**src/rtl/instr_encoder_if.sv**
```systemverilog
// Field-bundle input, encoded-word output and status lines of the RV32I instruction encoder.
// The slave side is the encoder; the master side is the producer/sink that drives it.
interface instr_encoder_if #(
    parameter int ADDR_W = 6
);
    logic              clear;
    logic              in_valid;
    logic              in_ready;
    logic [2:0]        in_kind;
    logic [2:0]        in_funct3;
    logic              in_funct7b5;
    logic [4:0]        in_rd;
    logic [4:0]        in_rs1;
    logic [4:0]        in_rs2;
    logic [31:0]       in_imm;
    logic              out_valid;
    logic              out_ready;
    logic [31:0]       out_instr;
    logic [ADDR_W-1:0] out_addr;
    logic              err;
    logic              full;

    modport master (
        output clear, in_valid, in_kind, in_funct3, in_funct7b5,
               in_rd, in_rs1, in_rs2, in_imm, out_ready,
        input  in_ready, out_valid, out_instr, out_addr, err, full
    );

    modport slave (
        input  clear, in_valid, in_kind, in_funct3, in_funct7b5,
               in_rd, in_rs1, in_rs2, in_imm, out_ready,
        output in_ready, out_valid, out_instr, out_addr, err, full
    );
endinterface

```
**src/rtl/instr_encoder.sv**
```systemverilog
// Packs lw/sw/R/beq/I-ALU/jal/auipc field bundles into RV32I words and streams them
// with sequential word addresses through a single output register.
module instr_encoder #(
    parameter int ADDR_W = 6
) (
    input  logic           clk,
    input  logic           reset,
    instr_encoder_if.slave bus
);
    localparam logic [2:0] K_LW    = 3'd0;
    localparam logic [2:0] K_SW    = 3'd1;
    localparam logic [2:0] K_R     = 3'd2;
    localparam logic [2:0] K_BEQ   = 3'd3;
    localparam logic [2:0] K_IALU  = 3'd4;
    localparam logic [2:0] K_JAL   = 3'd5;
    localparam logic [2:0] K_AUIPC = 3'd6;

    localparam logic [6:0] OP_LOAD  = 7'b0000011;
    localparam logic [6:0] OP_STORE = 7'b0100011;
    localparam logic [6:0] OP_REG   = 7'b0110011;
    localparam logic [6:0] OP_BRANCH= 7'b1100011;
    localparam logic [6:0] OP_IMM   = 7'b0010011;
    localparam logic [6:0] OP_JAL   = 7'b1101111;
    localparam logic [6:0] OP_AUIPC = 7'b0010111;

    localparam logic [ADDR_W:0] CNT_ONE = 1;

    logic              r_out_valid;
    logic [31:0]       r_out_instr;
    logic [ADDR_W-1:0] r_out_addr;
    logic              r_err;
    logic [ADDR_W:0]   r_count;

    logic [31:0] w_imm;
    logic [31:0] w_instr;
    logic        w_legal;
    logic        w_fits12;
    logic        w_fits13;
    logic        w_fits21;
    logic        w_shift;
    logic        w_full;
    logic        w_in_ready;
    logic        w_accept;

    assign w_imm    = bus.in_imm;
    assign w_fits12 = (w_imm[31:11] == {21{w_imm[11]}});
    assign w_fits13 = (w_imm[31:12] == {20{w_imm[12]}});
    assign w_fits21 = (w_imm[31:20] == {12{w_imm[20]}});
    assign w_shift  = (bus.in_funct3 == 3'b001) || (bus.in_funct3 == 3'b101);

    // The counter's top bit doubles as the full flag: it is set exactly when 2**ADDR_W words went out.
    assign w_full     = r_count[ADDR_W];
    assign w_in_ready = ~reset & ~bus.clear & ~w_full & (~r_out_valid | bus.out_ready);
    assign w_accept   = bus.in_valid & w_in_ready;

    always_comb begin
        w_instr = '0;
        w_legal = 1'b0;
        case (bus.in_kind)
            K_LW: begin
                w_legal = w_fits12;
                w_instr = {w_imm[11:0], bus.in_rs1, 3'b010, bus.in_rd, OP_LOAD};
            end
            K_SW: begin
                w_legal = w_fits12;
                w_instr = {w_imm[11:5], bus.in_rs2, bus.in_rs1, 3'b010, w_imm[4:0], OP_STORE};
            end
            K_R: begin
                w_legal = 1'b1;
                w_instr = {1'b0, bus.in_funct7b5, 5'b00000, bus.in_rs2, bus.in_rs1,
                           bus.in_funct3, bus.in_rd, OP_REG};
            end
            K_BEQ: begin
                w_legal = w_fits13 & ~w_imm[0];
                w_instr = {w_imm[12], w_imm[10:5], bus.in_rs2, bus.in_rs1, 3'b000,
                           w_imm[4:1], w_imm[11], OP_BRANCH};
            end
            K_IALU: begin
                w_legal = w_fits12 & (~w_shift | (w_imm[11:5] == 7'd0));
                if (bus.in_funct3 == 3'b101) begin
                    w_instr = {1'b0, bus.in_funct7b5, 5'b00000, w_imm[4:0], bus.in_rs1,
                               bus.in_funct3, bus.in_rd, OP_IMM};
                end else begin
                    w_instr = {w_imm[11:0], bus.in_rs1, bus.in_funct3, bus.in_rd, OP_IMM};
                end
            end
            K_JAL: begin
                w_legal = w_fits21 & ~w_imm[0];
                w_instr = {w_imm[20], w_imm[10:1], w_imm[11], w_imm[19:12], bus.in_rd, OP_JAL};
            end
            K_AUIPC: begin
                w_legal = (w_imm[11:0] == 12'd0);
                w_instr = {w_imm[31:12], bus.in_rd, OP_AUIPC};
            end
            default: begin
                w_legal = 1'b0;
                w_instr = '0;
            end
        endcase
    end

    always_ff @(posedge clk or posedge reset) begin
        if (reset) begin
            r_out_valid <= 1'b0;
            r_out_instr <= '0;
            r_out_addr  <= '0;
            r_err       <= 1'b0;
            r_count     <= '0;
        end else if (bus.clear) begin
            r_out_valid <= 1'b0;
            r_err       <= 1'b0;
            r_count     <= '0;
        end else begin
            // Illegal bundles are consumed but only leave an err pulse behind.
            r_err <= w_accept & ~w_legal;
            if (w_accept & w_legal) begin
                r_out_valid <= 1'b1;
                r_out_instr <= w_instr;
                r_out_addr  <= r_count[ADDR_W-1:0];
                r_count     <= r_count + CNT_ONE;
            end else if (bus.out_ready) begin
                r_out_valid <= 1'b0;
            end
        end
    end

    assign bus.in_ready  = w_in_ready;
    assign bus.out_valid = r_out_valid;
    assign bus.out_instr = r_out_instr;
    assign bus.out_addr  = r_out_addr;
    assign bus.err       = r_err;
    assign bus.full      = w_full;
endmodule
```
**src/flat_wrapper.sv**
```systemverilog
// flat-port wrapper written by rule: the top's interface ports become plain ports
module instr_encoder_flat 
#(
    parameter int ADDR_W = 6
)
  (clk, reset, bus_clear, bus_in_valid, bus_in_kind, bus_in_funct3, bus_in_funct7b5, bus_in_rd, bus_in_rs1, bus_in_rs2, bus_in_imm, bus_out_ready, bus_in_ready, bus_out_valid, bus_out_instr, bus_out_addr, bus_err, bus_full);
  instr_encoder_if #(.ADDR_W(ADDR_W)) bus_i ();
  input  logic clk;
  input  logic reset;
  input wire logic [$bits(bus_i.clear)-1:0] bus_clear;
  input wire logic [$bits(bus_i.in_valid)-1:0] bus_in_valid;
  input wire logic [$bits(bus_i.in_kind)-1:0] bus_in_kind;
  input wire logic [$bits(bus_i.in_funct3)-1:0] bus_in_funct3;
  input wire logic [$bits(bus_i.in_funct7b5)-1:0] bus_in_funct7b5;
  input wire logic [$bits(bus_i.in_rd)-1:0] bus_in_rd;
  input wire logic [$bits(bus_i.in_rs1)-1:0] bus_in_rs1;
  input wire logic [$bits(bus_i.in_rs2)-1:0] bus_in_rs2;
  input wire logic [$bits(bus_i.in_imm)-1:0] bus_in_imm;
  input wire logic [$bits(bus_i.out_ready)-1:0] bus_out_ready;
  output wire logic [$bits(bus_i.in_ready)-1:0] bus_in_ready;
  output wire logic [$bits(bus_i.out_valid)-1:0] bus_out_valid;
  output wire logic [$bits(bus_i.out_instr)-1:0] bus_out_instr;
  output wire logic [$bits(bus_i.out_addr)-1:0] bus_out_addr;
  output wire logic [$bits(bus_i.err)-1:0] bus_err;
  output wire logic [$bits(bus_i.full)-1:0] bus_full;
  assign bus_i.clear = bus_clear;
  assign bus_i.in_valid = bus_in_valid;
  assign bus_i.in_kind = bus_in_kind;
  assign bus_i.in_funct3 = bus_in_funct3;
  assign bus_i.in_funct7b5 = bus_in_funct7b5;
  assign bus_i.in_rd = bus_in_rd;
  assign bus_i.in_rs1 = bus_in_rs1;
  assign bus_i.in_rs2 = bus_in_rs2;
  assign bus_i.in_imm = bus_in_imm;
  assign bus_i.out_ready = bus_out_ready;
  assign bus_in_ready = bus_i.in_ready;
  assign bus_out_valid = bus_i.out_valid;
  assign bus_out_instr = bus_i.out_instr;
  assign bus_out_addr = bus_i.out_addr;
  assign bus_err = bus_i.err;
  assign bus_full = bus_i.full;
  instr_encoder #(.ADDR_W(ADDR_W)) u_core (.clk(clk), .reset(reset), .bus(bus_i));
endmodule
```
**config.mk**
```make
export PLATFORM = ihp-sg13g2
export DESIGN_NAME = instr_encoder_flat
export DESIGN_NICKNAME = d
export VERILOG_FILES = /design/src/rtl/instr_encoder_if.sv /design/src/rtl/instr_encoder.sv /design/src/flat_wrapper.sv
export SDC_FILE = /design/constraint.sdc
export NUM_CORES = 1
export LEC_CHECK = 0
export ABC_AREA = 1
export BUFFER_PORTS_ARGS = -buffer_cell sg13g2_buf_4
export CORE_UTILIZATION = 40
export DETAILED_ROUTE_END_ITERATION = 8
export PLACE_DENSITY = 0.65
export SLEW_MARGIN = 20
export SYNTH_ARGS = -nofsm -noshare
export SYNTH_HDL_FRONTEND = slang
export SYNTH_SLANG_ARGS = --single-unit
```
**constraint.sdc**
```tcl
create_clock -name clk -period 1.38 [get_ports clk]
set_input_delay 0.069 -clock clk [delete_from_list [all_inputs] [get_ports clk]]
set_output_delay 0.069 -clock clk [all_outputs]
set_load 0.01 [all_outputs]
```
==> metrics.txt, run 1 <==
FF+latch count, synth 46; maximum fanout along the worst path 8; final hold vios 0; H-tree levels 3; worst clock skew 0.003023 ns; tap cells 0; RSZ-0062 raised after global routing no; DP HPWL 10190 um; Sink Count 46; commonest cells in the netlist 93 x nand2_1, 46 x dfrbpq_1, 40 x nor2_1; HP Class in2reg; # placed instances 473; capturing element type of the critical path flop; final critical-path share of the clock period 90.56%; GP Congestion 0.5647; most common cell in the netlist nand2_1; largest family of logic cells by synthesized area simple AND/OR/NAND/NOR gates; outcome completed; crit path DAT 1.34 ns; Antenna diodes 0; Ports 101; initial antenna violation count 0; setup_tns 0 ns; largest net degree at the start of global routing 9; register area share after synthesis 45.79%; fraction of synthesized cell area taken by the top area cell type 45.79%; Main synth FF type dfrbpq_1; post-CTS sizing 0; die height 145.9 um; headroom to the max-slew limit 90.33%; vias in the first global route 2852; share of cells above drive strength 1 27.07%; fin. max-slew vios 0; total track usage 7.940%; post-synthesis xor/xnor area fraction 0%; Pwr Total 3.155 mW; Post-CTS Hold Fix Bufs 0; overall die width 145.9 um; register area 2253 um^2; Worst EP required 1.47 ns; area of the multi-input gates 2221 um^2; post-synthesis compound-gate area fraction 13.70%; simple-gate share of the synthesized area 31.41%; clock tree buffer depth 2; Core Util, Final 56.01%; Layout Nets 543; initial detailed-routing violation count 139; FILL cells 702; reg-to-reg setup timing slack 0.13 ns; first-pass GRT wire length 19020 um; grt ovf 0; critical path type reg2reg; unique cell type count in the Yosys netlist 26; Peak supply drop 9.765 mV; final setup vio count 0; pin slew with the least headroom to its limit 0.2425 ns; Port Buffers 100; CP Launch Type flop; reg2reg path depth 7; CTS buffer count 9; Mapped Avg Cell Area 13.94 um^2; Mapped Nets 412; number of nets with antenna violations after routing 0; Achievable Freq 800.2 MHz; mux cell area share after synthesis 0%; post-synth top area cell dfrbpq_1; Syn Inst Count 353; detailed-route wire length per cell 24.83 um; Initial Util 42.13%; CTS tree done; minimum clock period 1.250 ns; drt via density 5.628; Die ar. 21300 um^2; Synth area leaders dfrbpq_1 46%, nand2_1 14%, o21ai_1 6.8%, nor2_1 5.9%, a22oi_1 4.0%; Row Count 28; Cell Area, Synth 4922 um^2; Remaining DRCs 0; clock slew at reported path FFs 0.05 ns; routed wire length 12020 um; Syn-to-layout area delta 32.95%; clock latency on the worst-skew pair 0.22 ns; router iterations before antenna repair 4; max_cap viols 0; routed vias 2724; WHS Path Cells 3; max-fanout violation count 0; Leak 353.8 nW; synth warn 1; Root Driver buf_4; core area 11680 um^2; Final Non-Filler Cells 484; P per Cell Area 482.1 nW/um^2; Post-CTS Setup Inserts 0
[cells in the final DEF (no fill, tap or decap)]
cell / netlist / final
buf_1: 2 / 27
and2_1: 3 / 3
nor4_1: 2 / 2
nor3_2: 4 / 4
inv_1: 32 / 34
a221oi_1: 8 / 8
nor2_1: 40 / 40
and3_1: 2 / 2
dfrbpq_1: 46 / 46
buf_2: 1 / 5
inv_4: 3 / 3
nand3_1: 11 / 11
a21oi_1: 3 / 3
o21ai_1: 37 / 37
buf_4: 6 / 110
a22oi_1: 18 / 18
nand2_2: 4 / 4
inv_2: 2 / 2
nand2b_1: 4 / 4
nor2b_1: 9 / 9
nand4_1: 1 / 1
nor2_2: 3 / 3
nand2_1: 93 / 93
nor3_1: 15 / 15
[area by class of cell]
class / instances / area share, %
clock buffer: 9 / 1.996
clock inverter: 2 / 0.1663
inverter: 37 / 3.382
multi-input combinational: 257 / 33.93
sequential: 46 / 34.43
timing repair buffer: 133 / 26.09
[cells by family (layout without fill, tap and decap cells)]
group | after synthesis | count (layout)
and+or+nand+nor | 191 | 191
DFF | 46 | 46
AOI/OAI and AO/OA | 66 | 66
buffers and inverters | 50 | 181
[per-layer routing]
metal	global-route usage, %	wire length, um
Metal5	0	0
Metal4	0.1082	465
Metal3	13.51	5826
Metal2	18.74	5725
[sequential cells by signal, summed over array words and instances (netlist names)]
register              count
u_core.bus.out_instr     31
u_core.bus.out_valid      1
u_core.bus.err            1
u_core.r_count            7
u_core.bus.out_addr       6
[metrics by stage]
stage	hold WS [ns]	instance area, um^2	setup slack [ns]
after CTS	0.04752	6545	0.1081
after detailed placement	0.2849	6403	0.06008
final	0.06123	6545	0.1303
after global routing	0.03018	6545	0.002125
after global placement	0.2806	6403	0.09467
after floorplan	0.1844	4922	0.2059
[worst max-delay path: stages, from the launching register on]
cell,delay (ns)
dfrbpq_1,0.18
nor2b_1,0.08
nor4_1,0.17
and2_1,0.22
nand2_2,0.09
buf_2,0.12
buf_1,0.14
o21ai_1,0.12
[power by group]
part / total (mW) / internal [mW] / switching (mW)
registers: 2.07 / 2.00 / 0.0633
logic: 0.563 / 0.310 / 0.253
clock network: 0.527 / 0.244 / 0.283
total: 3.16 / 2.56 / 0.599
[path summary, 6_finish.rpt]
kind / start / to
max: u_core.bus.out_valid / u_core.bus.out_addr[3]
min: bus_in_funct3[0] / u_core.bus.out_instr[12]
max reg2reg: u_core.bus.out_valid / u_core.bus.out_addr[3]
min reg2reg: u_core.bus.out_addr[5] / u_core.bus.out_addr[5]
max in group asynchronous: reset / u_core.bus.out_instr[22]
min in group asynchronous: reset / u_core.r_count[6]
Note: power is estimated with default switching activity, not from simulation.
==> run 2: changes to the inputs <==
- CELL_PAD_IN_SITES_DETAIL_PLACEMENT: default -> 0
- CELL_PAD_IN_SITES_GLOBAL_PLACEMENT: default -> 2
- CORE_UTILIZATION: 40 -> 31
- PLACE_DENSITY: 0.65 -> default
- PLACE_DENSITY_LB_ADDON: default -> 0.1
==> run 2 against run 1 <==
Net effect: count of clock-buffer cells in the layout unchanged; first-iteration DRC count decreased by 24%; clock skew increased by 0.0035 ns; critical path depth unchanged; sequential share of layout area about the same; cell count decreased by 0.21%; core utilization decreased by 13 points; largest cell class unchanged; register-to-register slack improved by 0.06 ns; via count decreased by 1.0%; die area increased by 22%; wire length increased by 4.8%; critical path type unchanged; maximum frequency increased by 4.8%.
==> metrics.txt, run 2 (same netlist as run 1, synthesis figures left out) <==
final hold vios 0; Cell Chain, Critical Path nor2b_1 -> nor4_1 -> and2_2 -> nand2_2 -> buf_4 -> buf_1 -> o21ai_1; sw power 0.6160 mW; reg-to-reg startpoint u_core.bus.out_valid; Peak supply drop 8.890 mV; clock share of power 17.1%; initial antenna violation count 0; capturing element type of the critical path flop; Pwr Total 3.171 mW; Die ar. 25920 um^2; most common cell after layout, fill and taps aside buf_4; max-fanout violation count 0; Slowest cell on crit path and2_2; core area 15150 um^2; grt ovf 0; Ports 101; worst clock skew 0.006556 ns; H-tree levels 3; minimum clock period 1.192 ns; CP bufs+invs 2; commonest cells after routing, fill and taps aside 111 x buf_4, 93 x nand2_1, 46 x dfrbpq_1; drt via density 5.582; reg2reg path depth 7; Final Non-Filler Cells 483; first-pass GRT wire length 19590 um; Leak 573.0 nW; total track usage 6.716%; setup_tns 0 ns; routed vias 2696; sw frac 19.43%; Comb power frac 18.0%; crit path DAT 1.28 ns; sequential power share 65.0%; tap cells 0; routed wire length 12590 um; Achievable Freq 838.7 MHz; outcome completed; CP startpoint u_core.bus.out_valid; share of cells above drive strength 1 27.12%; Port Buffers 100; overall die width 161.0 um; Crit path largest cell delay 0.20 ns; fin. max-slew vios 0; post-route cell area 6543 um^2; Initial Util 32.48%; critical path type reg2reg; Root Driver buf_4; RSZ-0062 raised after global routing no; pin slew with the least headroom to its limit 0.2510 ns; HP Class in2reg; initial detailed-routing violation count 106; vias in the first global route 2903; headroom to the max-slew limit 89.99%; max reg flops 31; final critical-path share of the clock period 86.40%; clock tree buffer depth 2; Sink Count 46; Worst R2R End u_core.bus.out_instr[8]; maximum fanout along the worst path 8; Worst EP required 1.47 ns; P per Cell Area 484.7 nW/um^2; Antenna diodes 0; Layout Nets 542; Pint 2.554 mW; CTS tree done; # placed instances 472; largest net degree at the start of global routing 9; max_cap viols 0; DP HPWL 10680 um; router iterations before antenna repair 4; CP endpoint u_core.bus.out_instr[8]; GP Congestion 0.5587; final setup vio count 0; Stages on worst setup path 7; clock slew at reported path FFs 0.05 ns; reg-to-reg setup timing slack 0.19 ns; placed cell area 6399 um^2; cell family with most CP delay simple AND/OR/NAND/NOR gates; Syn-to-layout area delta 32.92%; Remaining DRCs 0; number of nets with antenna violations after routing 0; CP Launch Type flop; die height 161.0 um; detailed-route wire length per cell 26.07 um; Row Count 32; clock latency on the worst-skew pair 0.23 ns; CTS buffer count 9
[run 2: power groups by stage]
stage	Combinational (mW)	Sequential (mW)	Clock [mW]
2_1_floorplan	0.183	2.10	0
3_3_place_gp	0.579	2.09	0
3_5_place_dp	0.581	2.09	0
4_1_cts	0.583	2.06	0.572
5_1_grt	0.630	2.07	0.617
6_report	0.570	2.06	0.541
[run 2: area by class of cell]
type,instances,area [um^2]
Clock buffer,9,130.6
Sequential cell,46,2253
Fill cell,971,8611
Multi-Input combinational cell,257,2223
Clock inverter,2,10.89
Inverter,37,221.4
Timing Repair Buffer,132,1704
[run 2: worst register-to-register path, stage delays in order (launching register included)]
cell      delay [ns]
dfrbpq_1        0.18
nor2b_1         0.08
nor4_1          0.16
and2_2          0.20
nand2_2         0.08
buf_4           0.10
buf_1           0.14
o21ai_1         0.12
[run 2: how the worst min path moves through the flow]
stage | startpoint | to | cells after the start
after floorplan | reset | bus_in_ready | 1
after global placement | u_core.bus.out_addr[3] | u_core.bus.out_addr[3] | 2
after detailed placement | u_core.bus.out_addr[2] | u_core.bus.out_addr[2] | 2
after CTS | bus_in_rd[4] | u_core.bus.out_instr[11] | 3
after global routing | bus_in_rd[3] | u_core.bus.out_instr[10] | 3
final | bus_in_rd[4] | u_core.bus.out_instr[11] | 3
[run 2: routing by layer]
| layer | vias to the layer above | global-route usage (%) | wire [um] | part of all wire, % |
|---|---|---|---|---|
| Metal5 | - | 0 | 0 | 0 |
| Metal4 | 0 | 0 | 35 | 0.28 |
| Metal3 | 10 | 10.88 | 5697 | 45 |
| Metal2 | 1220 | 16.63 | 6857 | 54 |
| Metal1 | 1466 | - | - | - |
[run 2: through the flow]
step,utilization (%),setup slack (ns),hold WS [ns]
3_5_place_dp,42.23,0.02726,0.2838
5_1_grt,43.18,0.04144,0.05300
2_1_floorplan,-,0.2059,0.1844
4_1_cts,43.16,0.1575,0.04751
3_3_place_gp,42.23,0.03593,0.2800
6_report,43.18,0.1876,0.06630
[run 2: timing repair]
action | 4_1_cts | 5_1_grt
setup endpoints to repair | 0 | 1
setup buffers | 0 | 0
resized for setup | 0 | 1
hold buffers | 0 | 0
